File: src/rtl/keypad_pkg.sv
// Shared constants, scan FSM state type and one-hot helper for the keypad scanner.
package keypad_pkg;

  localparam int NUM_ROWS = 4;
  localparam int NUM_COLS = 4;
  localparam logic [NUM_COLS-1:0] COL_IDLE = 4'b1111;

  typedef enum logic {
    SCAN,
    EVAL
  } scan_state_t;

  function automatic logic is_onehot(input logic [15:0] v);
    return (v != 16'h0000) && ((v & (v - 16'h0001)) == 16'h0000);
  endfunction

endpackage

File: src/rtl/keypad_scanner_if.sv
// Key-code stream from the scanner (master) to the display path (slave).
interface keypad_scanner_if;
  logic [15:0] scan_data;
  logic        valid;

  modport master (output scan_data, output valid);
  modport slave  (input  scan_data, input  valid);
endinterface

File: src/rtl/keypad_debounce.sv
// Sweep-level debouncer: accepts a key vector after DEB_SWEEPS identical sweeps.
module keypad_debounce
  import keypad_pkg::*;
#(
  parameter int DEB_SWEEPS = 4
) (
  input  logic        clk,
  input  logic        rst,
  input  logic [15:0] sweep_vec,
  input  logic        sweep_done,
  output logic        accept,
  output logic        release_evt,
  output logic [15:0] data
);

  localparam logic [3:0] DEB_MAX = 4'(DEB_SWEEPS);

  logic [15:0] prev_vec_reg, prev_vec_next;
  logic [15:0] deb_state_reg, deb_state_next;
  logic [3:0]  stable_cnt_reg, stable_cnt_next;
  logic        reached;

  always_comb begin
    prev_vec_next   = prev_vec_reg;
    stable_cnt_next = stable_cnt_reg;
    deb_state_next  = deb_state_reg;
    reached         = 1'b0;
    accept          = 1'b0;
    release_evt     = 1'b0;
    if (sweep_done) begin
      if (sweep_vec == prev_vec_reg) begin
        if (stable_cnt_reg < DEB_MAX)
          stable_cnt_next = stable_cnt_reg + 4'd1;
        reached = (stable_cnt_reg == DEB_MAX - 4'd1);
      end else begin
        prev_vec_next   = sweep_vec;
        stable_cnt_next = 4'd1;
        reached         = (DEB_MAX == 4'd1);
      end
      // Multi-key vectors fall through both branches and are silently rejected.
      if (reached && (prev_vec_next != deb_state_reg)) begin
        if (is_onehot(prev_vec_next)) begin
          accept         = 1'b1;
          deb_state_next = prev_vec_next;
        end else if (prev_vec_next == 16'h0000) begin
          release_evt    = 1'b1;
          deb_state_next = 16'h0000;
        end
      end
    end
  end

  assign data = prev_vec_next;

  always_ff @(posedge clk) begin
    if (!rst) begin
      prev_vec_reg   <= '0;
      deb_state_reg  <= '0;
      stable_cnt_reg <= '0;
    end else begin
      prev_vec_reg   <= prev_vec_next;
      deb_state_reg  <= deb_state_next;
      stable_cnt_reg <= stable_cnt_next;
    end
  end

endmodule

File: src/rtl/keypad_scanner.sv
// Scans a 4x4 active-low keypad matrix and emits a debounced one-hot key code.
// Define KEYPAD_RELEASE_EVT_EN to also report accepted releases as scan_data = 0 with valid.
module keypad_scanner
  import keypad_pkg::*;
#(
  parameter int SCAN_CNT   = 1000,
  parameter int DEB_SWEEPS = 4
) (
  input  logic                clk,
  input  logic                rst,
  input  logic [NUM_ROWS-1:0] row_in,
  output logic [NUM_COLS-1:0] col_out,
  keypad_scanner_if.master    scan_if
);

  localparam int CNT_W = $clog2(SCAN_CNT);
  localparam logic [CNT_W-1:0] CNT_LAST = CNT_W'(SCAN_CNT - 1);
`ifdef KEYPAD_RELEASE_EVT_EN
  localparam bit RELEASE_EVT = 1'b1;
`else
  localparam bit RELEASE_EVT = 1'b0;
`endif

  scan_state_t         state_reg;
  logic [1:0]          col_reg;
  logic [CNT_W-1:0]    cnt_reg;
  logic [15:0]         sweep_vec_reg;
  logic [15:0]         capture_vec;
  logic [NUM_COLS-1:0] col_out_reg;
  logic [NUM_ROWS-1:0] row_meta_reg, row_sync_reg;
  logic [15:0]         scan_data_reg;
  logic                valid_reg;
  logic                sweep_done;
  logic                accept_w, release_w;
  logic [15:0]         data_w;

  always_ff @(posedge clk) begin
    if (!rst) begin
      row_meta_reg <= '1;
      row_sync_reg <= '1;
    end else begin
      row_meta_reg <= row_in;
      row_sync_reg <= row_meta_reg;
    end
  end

  // Only the column currently driven takes the freshly sampled rows.
  for (genvar gi = 0; gi < NUM_ROWS; gi++) begin : g_row
    for (genvar gj = 0; gj < NUM_COLS; gj++) begin : g_col
      assign capture_vec[NUM_COLS*gi+gj] = (col_reg == 2'(gj)) ? ~row_sync_reg[gi]
                                                               : sweep_vec_reg[NUM_COLS*gi+gj];
    end
  end

  always_ff @(posedge clk) begin
    if (!rst) begin
      state_reg     <= SCAN;
      col_reg       <= '0;
      cnt_reg       <= '0;
      sweep_vec_reg <= '0;
      col_out_reg   <= COL_IDLE;
    end else begin
      case (state_reg)
        SCAN: begin
          col_out_reg <= ~(4'b0001 << col_reg);
          if (cnt_reg == CNT_LAST) begin
            sweep_vec_reg <= capture_vec;
            cnt_reg       <= '0;
            if (col_reg == 2'd3) begin
              state_reg <= EVAL;
              col_reg   <= '0;
            end else begin
              col_reg <= col_reg + 2'd1;
            end
          end else begin
            cnt_reg <= cnt_reg + CNT_W'(1);
          end
        end
        EVAL: begin
          col_out_reg <= COL_IDLE;
          state_reg   <= SCAN;
        end
        default: state_reg <= SCAN;
      endcase
    end
  end

  assign sweep_done = (state_reg == EVAL);

  keypad_debounce #(
    .DEB_SWEEPS (DEB_SWEEPS)
  ) u_debounce (
    .clk         (clk),
    .rst         (rst),
    .sweep_vec   (sweep_vec_reg),
    .sweep_done  (sweep_done),
    .accept      (accept_w),
    .release_evt (release_w),
    .data        (data_w)
  );

  always_ff @(posedge clk) begin
    if (!rst) begin
      scan_data_reg <= '0;
      valid_reg     <= 1'b0;
    end else begin
      valid_reg <= accept_w | (RELEASE_EVT & release_w);
      if (accept_w)
        scan_data_reg <= data_w;
      else if (RELEASE_EVT && release_w)
        scan_data_reg <= '0;
    end
  end

  assign col_out           = col_out_reg;
  assign scan_if.scan_data = scan_data_reg;
  assign scan_if.valid     = valid_reg;

endmodule
File: src/flat_wrapper.sv
// flat-port wrapper written by rule: the top's interface ports become plain ports
module keypad_scanner_flat import keypad_pkg::*;
#(
  parameter int SCAN_CNT   = 1000,
  parameter int DEB_SWEEPS = 4
)
  (clk, rst, row_in, col_out, scan_if_scan_data, scan_if_valid);
  keypad_scanner_if scan_if_i ();
  input  logic clk;
  input  logic rst;
  input  logic [NUM_ROWS-1:0] row_in;
  output logic [NUM_COLS-1:0] col_out;
  output wire logic [$bits(scan_if_i.scan_data)-1:0] scan_if_scan_data;
  output wire logic [$bits(scan_if_i.valid)-1:0] scan_if_valid;
  assign scan_if_scan_data = scan_if_i.scan_data;
  assign scan_if_valid = scan_if_i.valid;
  keypad_scanner #(.SCAN_CNT(SCAN_CNT), .DEB_SWEEPS(DEB_SWEEPS)) u_core (.clk(clk), .rst(rst), .row_in(row_in), .col_out(col_out), .scan_if(scan_if_i));
endmodule
File: config.mk
export PLATFORM = asap7
export DESIGN_NAME = keypad_scanner_flat
export DESIGN_NICKNAME = d
export VERILOG_FILES = /design/src/rtl/keypad_pkg.sv /design/src/rtl/keypad_scanner_if.sv /design/src/rtl/keypad_debounce.sv /design/src/rtl/keypad_scanner.sv /design/src/flat_wrapper.sv
export SDC_FILE = /design/constraint.sdc
export NUM_CORES = 1
export LEC_CHECK = 0
export ABC_AREA = 1
export BUFFER_PORTS_ARGS = -buffer_cell BUFx2_ASAP7_75t_R
export CAP_MARGIN = 20
export CORE_ASPECT_RATIO = 0.6
export CORE_MARGIN = 1
export CORE_UTILIZATION = 55
export CORNER = WC
export CTS_CLUSTER_SIZE = 30
export DETAILED_ROUTE_END_ITERATION = 10
export PLACE_DENSITY = 0.81
export SLEW_MARGIN = 40
export SYNTH_ARGS = -nofsm -noshare
export SYNTH_HDL_FRONTEND = slang
export SYNTH_SLANG_ARGS = --single-unit
File: constraint.sdc
# times in ps, capacitances in fF
create_clock -name clk -period 1280 [get_ports clk]
set_clock_uncertainty 5 [all_clocks]
set_input_delay 128 -clock clk [delete_from_list [all_inputs] [get_ports clk]]
set_output_delay 128 -clock clk [all_outputs]
set_load 2 [all_outputs]
==> metrics.md, run 1 <==
| Metric | Value |
|---|---|
| Number of global-route vias before repair | `4337` |
| Worst hold-check path type | `in -> reg` |
| H-Tree Depth | `3` |
| Worst-path fanout max | `16` |
| Core Region | `141 µm²` |
| Highest-delay cell along the critical path | `DFFHQNx1_ASAP7_75t_R` |
| Required time of the critical path | `1369 ps` |
| Fraction of layout instances using a drive strength above 1 | `0.266` |
| Startpoint types | `flop` |
| Switching component of the power | `29.1 µW` |
| Most common cell after layout, fill and taps aside | `DFFHQNx1_ASAP7_75t_R` |
| Nets in the synthesized netlist | `612` |
| Worst hold stages | `2` |
| Arrival time reported for the critical path endpoint | `703 ps` |
| Synthesis warning total | `1` |
| Average vias per placed instance | `7.01` |
| Hold WS | `51.6 ps` |
| Top routing layer used | `M5` |
| Max-Cap Viols | `0` |
| Share of total power in the clock network | `0.396` |
| Area growth from synthesis to layout | `5.74%` |
| Ys async rst share | `0` |
| Combinational cell fraction of total power | `0.036` |
| Final cycle utilization of the critical path | `0.480` |
| M3 wire length | `597 µm` |
| Post-route cell area | `83.2 µm²` |
| Crit. path cell count | `10` |
| Area after detailed placement | `80.2 µm²` |
| Highest attainable clock frequency | `1630 MHz` |
| Count of routing violations after the opening detailed-route iteration | `97` |
| Clock Latency Late Sink | `100 ps` |
| First drt pass iteration count | `5` |
| GR Util All Layers | `0.0845` |
| Site Rows | `34` |
| Maximum VDD drop | `0.580 mV` |
| Cells on worst reg2reg path | `10` |
| Worst-case setup margin in the final layout | `665 ps` |
| Number of register bits inferred by synthesis | `94` |
| Portion of the post-synthesis area used by sequential elements | `0.348` |
| Worst slew slack as a fraction of its limit | `0.418` |
| Post-DP HPWL | `1010 µm` |
| Setup violation total in the final timing report | `0` |
| Sequential fraction of design power | `0.568` |
| Clock tree from TritonCTS | `built` |
| I/O pin count | `27` |
| Largest stage delay on the critical path | `137 ps` |
| Placer's final routability congestion estimate | `0.584` |
| Cells after Synth | `606` |
| Maximum number of pins on one net before global-route repair | `23` |
| Crit-path leading delay family | `simple AND/OR/NAND/NOR gates` |
| Setup slack, reg-to-reg | `665 ps` |
| Total vias in the final route | `4821` |
| Global-route wire length before repair | `2130 µm` |
| Leading register cell type out of synthesis | `DFFHQNx1_ASAP7_75t_R` |
| Setup TNS | `0 ps` |
| Post-CTS setup-driven buffer insertion count | `0` |
| Worst slew pin tran | `186 ps` |
| Width of the chip | `17.4 µm` |
| Total clock sinks | `94` |
| Area enclosed by the die boundary | `197 µm²` |
| Final Routed Wirelength | `1310 µm` |
| Count of cell types in the netlist | `30` |
| Design Power | `121 µW` |
| Internal power contribution | `90.9 µW` |
| Leakage | `1.12 µW` |
| Number of gates given a new drive strength after cts | `0` |
| GR Overflow Total | `0` |
| Routed WL per cell | `1.91 µm` |
| Antenna-violating nets left | `0` |
| Root buffer cell | `BUFx4_ASAP7_75t_R` |
| Switch share | `0.240` |
| Commonest non-fill, non-tap cells in the layout | `DFFHQNx1_ASAP7_75t_R, NOR2x1_ASAP7_75t_R, INVx1_ASAP7_75t_R` |
| Cell-by-cell listing of the critical path | `NAND2x2 > NOR2x2 > NAND2x1 > OAI21x1 > NAND2x1 > NOR2x2 > INVx6 > NOR2x2 > NAND3x2 > OAI21x1` |
| Final slew viol count | `0` |
| Final hold vios | `0` |
| Minimum period implied by the final worst setup slack | `615 ps` |
| Count of hold-fix buffers inserted at cts | `0` |
| Pre-CTS setup slack | `680 ps` |
| Cell area after synthesis | `78.7 µm²` |
| Crit Path Category | `reg -> reg` |
| Most common cell on crit path | `NOR2x2_ASAP7_75t_R` |
| IO Port Bufs | `26` |
| Starting Density | `0.557` |
| M2 layer wirelength in the final routing | `588 µm` |
| Post-layout nets | `621` |
| Result of the run | `finished clean` |
| M4 wire length | `105 µm` |
| Clock transition at the registers of the reported paths | `50 ps` |
| Post-synthesis average cell area | `0.130 µm²` |
| Category of the worst setup path capture point | `flop` |
| Number of buffer and inverter instances along the worst setup path | `1` |
| Diodes inserted | `0` |
| Num CTS Buffers | `9` |
| Chip Height | `11.3 µm` |
| Total DRC errors in the routed layout | `0` |
| Setup repair after global routing missed its margin | `no` |
| Maximum count of clock buffers along a single path | `2` |
| Total power per unit cell area | `1460 nW/µm²` |
[path summary, 6_finish.rpt]
check                                                     endpoint                    start
worst min-delay path                        u_core.row_meta_reg[1]                row_in[1]
worst min register to register              u_core.row_sync_reg[3]   u_core.row_meta_reg[3]
worst max register to register  u_core.u_debounce.deb_state_reg[9]  u_core.sweep_vec_reg[2]
worst max-delay path            u_core.u_debounce.deb_state_reg[9]  u_core.sweep_vec_reg[2]
[area by class of cell]
cell class,count,area [µm²]
fill,667,58.1
inverter,71,3.28
tap,68,1.98
timing repair buffer,39,3.46
clock buffer,11,1.56
clock inverter,5,1.43
multi-input combinational,400,44.1
sequential,94,27.4
[cell usage after synthesis, types with 9 or more instances]
cell type             instances  area [µm²]
DFFHQNx1_ASAP7_75t_R         94        27.4
NOR2x1_ASAP7_75t_R           75        6.56
INVx1_ASAP7_75t_R            69        3.02
OAI21x1_ASAP7_75t_R          62        7.23
NAND2x1_ASAP7_75t_R          51        4.46
AOI21x1_ASAP7_75t_R          40        4.67
OA21x2_ASAP7_75t_R           29        2.96
AND3x1_ASAP7_75t_R           23        2.01
NAND3x1_ASAP7_75t_R          20        3.21
OR2x2_ASAP7_75t_R            20        1.75
BUFx2_ASAP7_75t_R            18        1.31
XNOR2x2_ASAP7_75t_R          16        2.57
XOR2x2_ASAP7_75t_R           16        2.57
OR3x1_ASAP7_75t_R            14        1.22
NAND2x2_ASAP7_75t_R           9        1.31
[stage by stage]
stage,util,std cells
final,0.589,688
after CTS,0.589,688
after floorplan,-,606
after global routing,0.589,688
after global placement,0.558,662
after detailed placement,0.568,672
[layer usage]
layer	GRT usage	vias to the layer above
M1	-	1930
M2	0.219	2639
M3	0.151	222
M4	0.0264	30
M5	0.0174	0
M6	0	0
M7	0	-
[kinds of logic (layout without fill, tap and decap cells)]
| kind of cell | count (synthesis) | after routing | synth area share |
|---|---|---|---|
| compound gates | 138 | 138 | 0.198 |
| xor+xnor | 32 | 32 | 0.0652 |
| buf+inv | 112 | 126 | 0.0913 |
| flops | 94 | 94 | 0.348 |
| simple gates | 230 | 230 | 0.297 |
[power groups by stage]
stage	Sequential [µW]	Combinational [µW]	Clock, µW
after floorplan	71.8	3.49	0
after global placement	71.8	3.85	0
after detailed placement	71.8	4.36	0
after CTS	68.8	4.38	48.3
after global routing	68.9	4.53	50.2
final	68.8	4.34	47.9
Power figures use the tool's default switching activity.
==> run 2: changes to the inputs <==
--- a/config.mk
+++ b/config.mk
@@ -14,7 +14,7 @@
 export CORNER = WC
 export CTS_CLUSTER_SIZE = 30
 export DETAILED_ROUTE_END_ITERATION = 10
-export PLACE_DENSITY = 0.81
+export PLACE_DENSITY = 0.83
 export SLEW_MARGIN = 40
 export SYNTH_ARGS = -nofsm -noshare
 export SYNTH_HDL_FRONTEND = slang
==> constraint.sdc (replaced) <==
# times in ps, capacitances in fF
create_clock -name clk -period 510 [get_ports clk]
set_clock_uncertainty 5 [all_clocks]
set_input_delay 51 -clock clk [delete_from_list [all_inputs] [get_ports clk]]
set_output_delay 51 -clock clk [all_outputs]
set_load 2 [all_outputs]
==> run 2 against run 1 <==
- global-route usage up 0.36 points
- non-clock buffer count up 45
- worst setup slack worse by 650 ps
- register-to-register slack worse by 650 ps
- largest cell class unchanged
==> metrics.md, run 2 (synthesis gave the netlist of run 1 again) <==
| Metric | Value |
|---|---|
| Sequential fraction of design power | `0.594 (+0.026)` |
| Maximum VDD drop | `1.29 mV (+120%)` |
| Worst slew pin tran | `181 ps (-4.96 ps)` |
| Root buffer cell | `BUFx4_ASAP7_75t_R` |
| Total vias in the final route | `5050 (+4.8%)` |
| Global-route wire length before repair | `2220 µm (+4.4%)` |
| Capturing point of the worst reg2reg path | `u_core.u_debounce.deb_state_reg[14]` |
| GR Util All Layers | `0.0881 (+0.00359)` |
| Largest stage delay on the critical path | `129 ps (-8 ps)` |
| FF+latch area | `27.5 µm² (+0.37%)` |
| Antenna-violating nets left | `0 (unchanged)` |
| Site Rows | `34 (unchanged)` |
| Maximum number of pins on one net before global-route repair | `32 (+39%)` |
| Cell-by-cell listing of the critical path | `NAND2x1 > NOR2x1 > NAND2x1 > OAI21x1 > NAND2x1 > NOR2x2 > INVx6 > NOR2x2 > NAND3x2 > BUFx6f > OAI21x1` |
| Post-layout nets | `666 (+7.2%)` |
| Final cycle utilization of the critical path | `0.975 (+0.495)` |
| Cells on worst reg2reg path | `11 (+1)` |
| Internal power contribution | `224 µW (+150%)` |
| Worst slew slack as a fraction of its limit | `0.434 (+0.0155)` |
| Crit Reg-Reg Startpoint | `u_core.sweep_vec_reg[12]` |
| Total power per unit cell area | `3340 nW/µm² (+130%)` |
| Area enclosed by the die boundary | `197 µm² (unchanged)` |
| Clock Latency Late Sink | `98 ps (-3 ps)` |
| Arrival time reported for the critical path endpoint | `584 ps (-119 ps)` |
| Fraction of layout instances using a drive strength above 1 | `0.329 (+0.0627)` |
| Width of the chip | `17.4 µm (unchanged)` |
| Clock transition at the registers of the reported paths | `44 ps (-6 ps)` |
| Num CTS Buffers | `9 (unchanged)` |
| Crit Path Category | `reg -> reg` |
| Post-route cell area | `86.8 µm² (+4.3%)` |
| Final Routed Wirelength | `1370 µm (+3.9%)` |
| Setup slack, reg-to-reg | `13 ps (-652 ps)` |
| Most common cell after layout, fill and taps aside | `DFFHQNx1_ASAP7_75t_R` |
| Clock tree from TritonCTS | `built` |
| Post-DP HPWL | `1060 µm (+5.2%)` |
| Worst-path fanout max | `8 (-8)` |
| Setup repair after global routing missed its margin | `yes` |
| Maximum count of clock buffers along a single path | `2 (unchanged)` |
| Share of total power in the clock network | `0.373 (-0.023)` |
| Startpoint of the tightest hold check path | `row_in[1]` |
| Area growth from synthesis to layout | `10.3%` |
| Minimum period implied by the final worst setup slack | `497 ps (-118 ps)` |
| Final slew viol count | `0 (unchanged)` |
| Area of combinational cells with multiple inputs | `44.3 µm² (+0.40%)` |
| Average vias per placed instance | `6.91 (-1.4%)` |
| Count of routing violations after the opening detailed-route iteration | `58 (-40%)` |
| First drt pass iteration count | `4 (-1)` |
| Result of the run | `finished clean` |
| Core Region | `141 µm² (unchanged)` |
| Core Util, Final | `0.614 (+0.0253)` |
| I/O pin count | `27 (unchanged)` |
| Switching component of the power | `65.1 µW (+120%)` |
| Leakage | `1.25 µW (+12%)` |
| IO Port Bufs | `26 (unchanged)` |
| Commonest non-fill, non-tap cells in the layout | `DFFHQNx1_ASAP7_75t_R, NOR2x1_ASAP7_75t_R, INVx1_ASAP7_75t_R` |
| Fill cell count | `664 (-0.45%)` |
| Number of instances in the placed design | `702 (+4.5%)` |
| Required time of the critical path | `597 ps (-772 ps)` |
| Max-Cap Viols | `0 (unchanged)` |
| Highest-delay cell along the critical path | `DFFHQNx2_ASAP7_75t_R` |
| Category of the worst setup path capture point | `flop` |
| Highest attainable clock frequency | `2010 MHz (+24%)` |
| Setup TNS | `0 ps (unchanged)` |
| Diodes inserted | `0 (unchanged)` |
| Number of global-route vias before repair | `4681 (+7.9%)` |
| Combinational cell fraction of total power | `0.032 (-0.004)` |
| Startpoint types | `flop` |
| H-Tree Depth | `3 (unchanged)` |
| Switch share | `0.224 (-0.0157)` |
| Worst hold stages | `3 (+1)` |
| Area after detailed placement | `83.0 µm² (+3.5%)` |
| Most common cell on crit path | `NAND2x1_ASAP7_75t_R` |
| End point of the most critical hold path | `u_core.row_meta_reg[1]` |
| Placer's final routability congestion estimate | `0.583 (-0.19%)` |
| Total clock sinks | `94 (unchanged)` |
| Worst hold-check path type | `in -> reg` |
| Routed WL per cell | `1.87 µm (-2.2%)` |
| Final std cells w/o fill | `731 (+6.3%)` |
| Setup violation total in the final timing report | `0 (unchanged)` |
| Final hold vios | `0 (unchanged)` |
| Total DRC errors in the routed layout | `0 (unchanged)` |
| Chip Height | `11.3 µm (unchanged)` |
| Starting Density | `0.557 (unchanged)` |
| GR Overflow Total | `0 (unchanged)` |
## run 2: changes by cell type in the layout (fill, tap and decap cells not counted), moves of 2 or more
cell	delta
BUFx2_ASAP7_75t_R	+31
DFFHQNx2_ASAP7_75t_R	+7
NOR2x2_ASAP7_75t_R	+2
BUFx3_ASAP7_75t_R	-2
INVx3_ASAP7_75t_R	+2
DFFHQNx1_ASAP7_75t_R	-7
NOR2x1_ASAP7_75t_R	-2
BUFx6f_ASAP7_75t_R	+17
## run 2: power by group through the flow
stage	clock network [µW]	registers, µW	logic [µW]
global route	114	173	9.85
finish	108	173	9.42
detailed placement	0	180	8.99
floorplan	0	180	7.49
global placement	0	180	8.86
CTS	109	173	9.38
## run 2: cell type report
class | instances | area share
clock buffer | 11 | 0.0180
clock inverter | 3 | 0.00571
inverter | 71 | 0.0376
multi-input combinational | 400 | 0.510
sequential | 94 | 0.317
tap | 68 | 0.0228
timing repair buffer | 84 | 0.0887
## run 2: critical path, delay by kind of cell (launching register included)
| family | cells | cell delay [ps] |
|---|---|---|
| compound gates | 2 | 34 |
| buf+inv | 2 | 66 |
| flops | 1 | 129 |
| simple gates | 7 | 254 |
## run 2: worst max-delay path by stage
stage	from	end	slack, ps	depth (start not counted)
2_1_floorplan	u_core.sweep_vec_reg[2]	u_core.u_debounce.deb_state_reg[3]	21	11
3_3_place_gp	u_core.sweep_vec_reg[5]	u_core.scan_if.scan_data[1]	14	11
3_5_place_dp	u_core.sweep_vec_reg[5]	u_core.scan_if.scan_data[0]	9	11
4_1_cts	u_core.sweep_vec_reg[5]	u_core.u_debounce.deb_state_reg[2]	0.8	10
5_1_grt	u_core.sweep_vec_reg[5]	u_core.u_debounce.deb_state_reg[3]	-4	11
6_report	u_core.sweep_vec_reg[12]	u_core.u_debounce.deb_state_reg[14]	13	11
## run 2: routing by layer
layer  wire length [µm]  share of wire  track usage
M3                  633           0.46        0.166
M6                    0              0            0
M7                    0              0            0
M5                   23          0.017       0.0172
M2                  585           0.43        0.220
M4                  123          0.090       0.0256
## run 2: through the flow
step                total power (µW)  hold WS [ps]  setup slack [ps]
floorplan                        187          62.4              21.0
global placement                 189          64.1              13.8
detailed placement               189          64.4              8.70
CTS                              291          3.93             0.804
global route                     296         0.559             -3.71
finish                           290          5.10              12.9
## run 2: what timing repair did
item / 4_1_cts / 5_1_grt
setup endpoints to repair: 1 / 32
setup buffers: 0 / 11
endpoints found under the hold margin: 4 / 0
gates resized for setup: 1 / 11
pin swaps: 0 / 10
hold buffers: 4 / 0
==> run 3: changes to the inputs <==
--- a/config.mk
+++ b/config.mk
@@ -14,6 +14,7 @@
 export CORNER = WC
 export CTS_CLUSTER_SIZE = 30
 export DETAILED_ROUTE_END_ITERATION = 10
+export HOLD_SLACK_MARGIN = 8.0
 export PLACE_DENSITY = 0.83
 export SLEW_MARGIN = 40
 export SYNTH_ARGS = -nofsm -noshare
==> run 3 against run 2 <==
- worst hold slack improved by 26 ps
- critical path type unchanged
- critical path depth is 1 lower
- non-clock buffer count rose by 4
- largest cell class unchanged
==> metrics.md, run 3 (synthesis gave the netlist of run 1 again) <==
| Metric | Value |
|---|---|
| Clock Latency Late Sink | `98 ps (about the same)` |
| GR Overflow Total | `0 (unchanged)` |
| Startpoint of the tightest hold check path | `row_in[1]` |
| Arrival time reported for the critical path endpoint | `585 ps (about the same)` |
| GR Util All Layers | `0.0883 (+0.000216)` |
| Average vias per placed instance | `6.88 (-0.35%)` |
| Total clock sinks | `94 (unchanged)` |
| Total power per unit cell area | `3340 nW/µm² (-0.24%)` |
| Starting Density | `0.557 (unchanged)` |
| Final cycle utilization of the critical path | `0.977 (+0.00244)` |
| Setup TNS | `0 ps (unchanged)` |
| Cell-by-cell listing of the critical path | `NAND2x1 > NOR2x1 > NAND3x1 > OA21x2 > NOR2x2 > INVx6 > NOR2x2 > NAND3x2 > BUFx6f > OAI21x1` |
| Worst hold stages | `4 (+1)` |
| Setup slack, reg-to-reg | `12 ps (about the same)` |
| Post-route cell area | `87.1 µm² (+0.34%)` |
| Maximum count of clock buffers along a single path | `2 (unchanged)` |
| M2 layer wirelength in the final routing | `584 µm (-0.17%)` |
| Site Rows | `34 (unchanged)` |
| Category of the worst setup path capture point | `flop` |
| Area after detailed placement | `83.0 µm² (unchanged)` |
| Fill cell count | `666 (+0.30%)` |
| Max-Cap Viols | `0 (unchanged)` |
| Largest stage delay on the critical path | `128 ps (about the same)` |
| First drt pass iteration count | `4 (unchanged)` |
| Width of the chip | `17.4 µm (unchanged)` |
| Crit Reg-Reg Startpoint | `u_core.sweep_vec_reg[7]` |
| Final std cells w/o fill | `735 (+0.55%)` |
| Final slew viol count | `0 (unchanged)` |
| Leakage | `1.25 µW (+0.30%)` |
| Number of instances in the placed design | `702 (unchanged)` |
| M3 wire length | `636 µm (+0.47%)` |
| Maximum number of pins on one net before global-route repair | `32 (unchanged)` |
| Minimum period implied by the final worst setup slack | `498 ps (+1.24 ps)` |
| Worst slew slack as a fraction of its limit | `0.435 (+0.00151)` |
| Post-layout nets | `670 (+0.60%)` |
| I/O pin count | `27 (unchanged)` |
| Fraction of layout instances using a drive strength above 1 | `0.333 (+0.00403)` |
| Startpoint types | `flop` |
| End point of the most critical hold path | `u_core.row_meta_reg[1]` |
| Worst-path fanout max | `8 (unchanged)` |
| IO Port Bufs | `26 (unchanged)` |
| Final hold vios | `0 (unchanged)` |
| Area enclosed by the die boundary | `197 µm² (unchanged)` |
| Area growth from synthesis to layout | `10.7%` |
| Capturing point of the worst reg2reg path | `u_core.u_debounce.deb_state_reg[14]` |
| Highest-delay cell along the critical path | `DFFHQNx2_ASAP7_75t_R` |
| Post-DP HPWL | `1060 µm (unchanged)` |
| H-Tree Depth | `3 (unchanged)` |
| Chip Height | `11.3 µm (unchanged)` |
| Clock transition at the registers of the reported paths | `46 ps (+2 ps)` |
| Highest attainable clock frequency | `2010 MHz (-0.25%)` |
| Total vias in the final route | `5060 (+0.20%)` |
| Commonest non-fill, non-tap cells in the layout | `DFFHQNx1_ASAP7_75t_R, NOR2x1_ASAP7_75t_R, INVx1_ASAP7_75t_R` |
| M4 wire length | `124 µm (+0.81%)` |
| Placer's final routability congestion estimate | `0.583 (unchanged)` |
| Required time of the critical path | `597 ps (about the same)` |
| Total DRC errors in the routed layout | `0 (unchanged)` |
| Number of global-route vias before repair | `4709 (+0.60%)` |
| Result of the run | `finished clean` |
| Num CTS Buffers | `9 (unchanged)` |
| Cells on worst reg2reg path | `10 (-1)` |
| Worst slew pin tran | `181 ps (-0.484 ps)` |
| Global-route wire length before repair | `2230 µm (+0.27%)` |
| Diodes inserted | `0 (unchanged)` |
| Most common cell after layout, fill and taps aside | `DFFHQNx1_ASAP7_75t_R` |
| Core Region | `141 µm² (unchanged)` |
| Crit Path Category | `reg -> reg` |
| Design Power | `291 µW (about the same)` |
| Clock tree from TritonCTS | `built` |
| Final Routed Wirelength | `1370 µm (+0.29%)` |
| Routed WL per cell | `1.86 µm (-0.25%)` |
| Maximum VDD drop | `1.29 mV (about the same)` |
| Most common cell on crit path | `NOR2x2_ASAP7_75t_R` |
| Setup violation total in the final timing report | `0 (unchanged)` |
| Worst hold-check path type | `in -> reg` |
| Setup repair after global routing missed its margin | `yes` |
| Count of routing violations after the opening detailed-route iteration | `47 (-19%)` |
| Antenna-violating nets left | `0 (unchanged)` |
| Root buffer cell | `BUFx4_ASAP7_75t_R` |
run 3: cell count changes in the layout (fill, tap and decap cells not counted):
cell / delta
BUFx2_ASAP7_75t_R: +4
run 3: worst max path at each step:
stage	from	endpoint	cells after the start
2_1_floorplan	u_core.sweep_vec_reg[2]	u_core.u_debounce.deb_state_reg[3]	11
3_3_place_gp	u_core.sweep_vec_reg[5]	u_core.scan_if.scan_data[1]	11
3_5_place_dp	u_core.sweep_vec_reg[5]	u_core.scan_if.scan_data[0]	11
4_1_cts	u_core.sweep_vec_reg[5]	u_core.u_debounce.deb_state_reg[2]	10
5_1_grt	u_core.sweep_vec_reg[5]	u_core.u_debounce.deb_state_reg[3]	11
6_report	u_core.sweep_vec_reg[7]	u_core.u_debounce.deb_state_reg[14]	10
run 3: critical path: cells and delay by family, from the launching register on:
kind            cells  cell delay, ps
flops               1             128
compound gates      2              62
simple gates        6             228
buf+inv             2              66
run 3: final cells by class:
class                           instances  area, µm²  share of cell area
Multi-Input combinational cell        400       44.3               0.508
Sequential cell                        94       27.5               0.316
Timing Repair Buffer                   88       7.99              0.0917
Inverter                               71       3.27              0.0375
Tap cell                               68       1.98              0.0228
Clock buffer                           11       1.56              0.0179
Clock inverter                          3      0.496             0.00569
run 3: per-layer routing:
metal	GRT usage	part of all wire
M4	0.0256	0.091
M5	0.0172	0.018
M7	0	0
M3	0.167	0.46
M2	0.220	0.43
M6	0	0
run 3: what timing repair did:
item	in CTS	in global routing
gates resized for setup	1	11
endpoints found under the hold margin	4	0
endpoints found under the setup margin	1	32
pin swaps	0	10
hold buffers	8	0
gates cloned	0	0
setup buffers	0	11
run 3: power by group:
part,internal [µW],switching [µW]
clock,49.6,58.4
combinational,3.24,5.64
sequential,171,1.02
total,224,65.1
run 3: through the flow:
stage / setup WS (ps) / utilization / hold slack, ps
2_1_floorplan: 21.0 / - / 62.4
3_3_place_gp: 13.8 / 0.587 / 64.1
3_5_place_dp: 8.70 / 0.588 / 64.4
4_1_cts: 0.804 / 0.606 / 29.9
5_1_grt: -3.71 / 0.616 / 27.3
6_report: 11.7 / 0.616 / 31.5
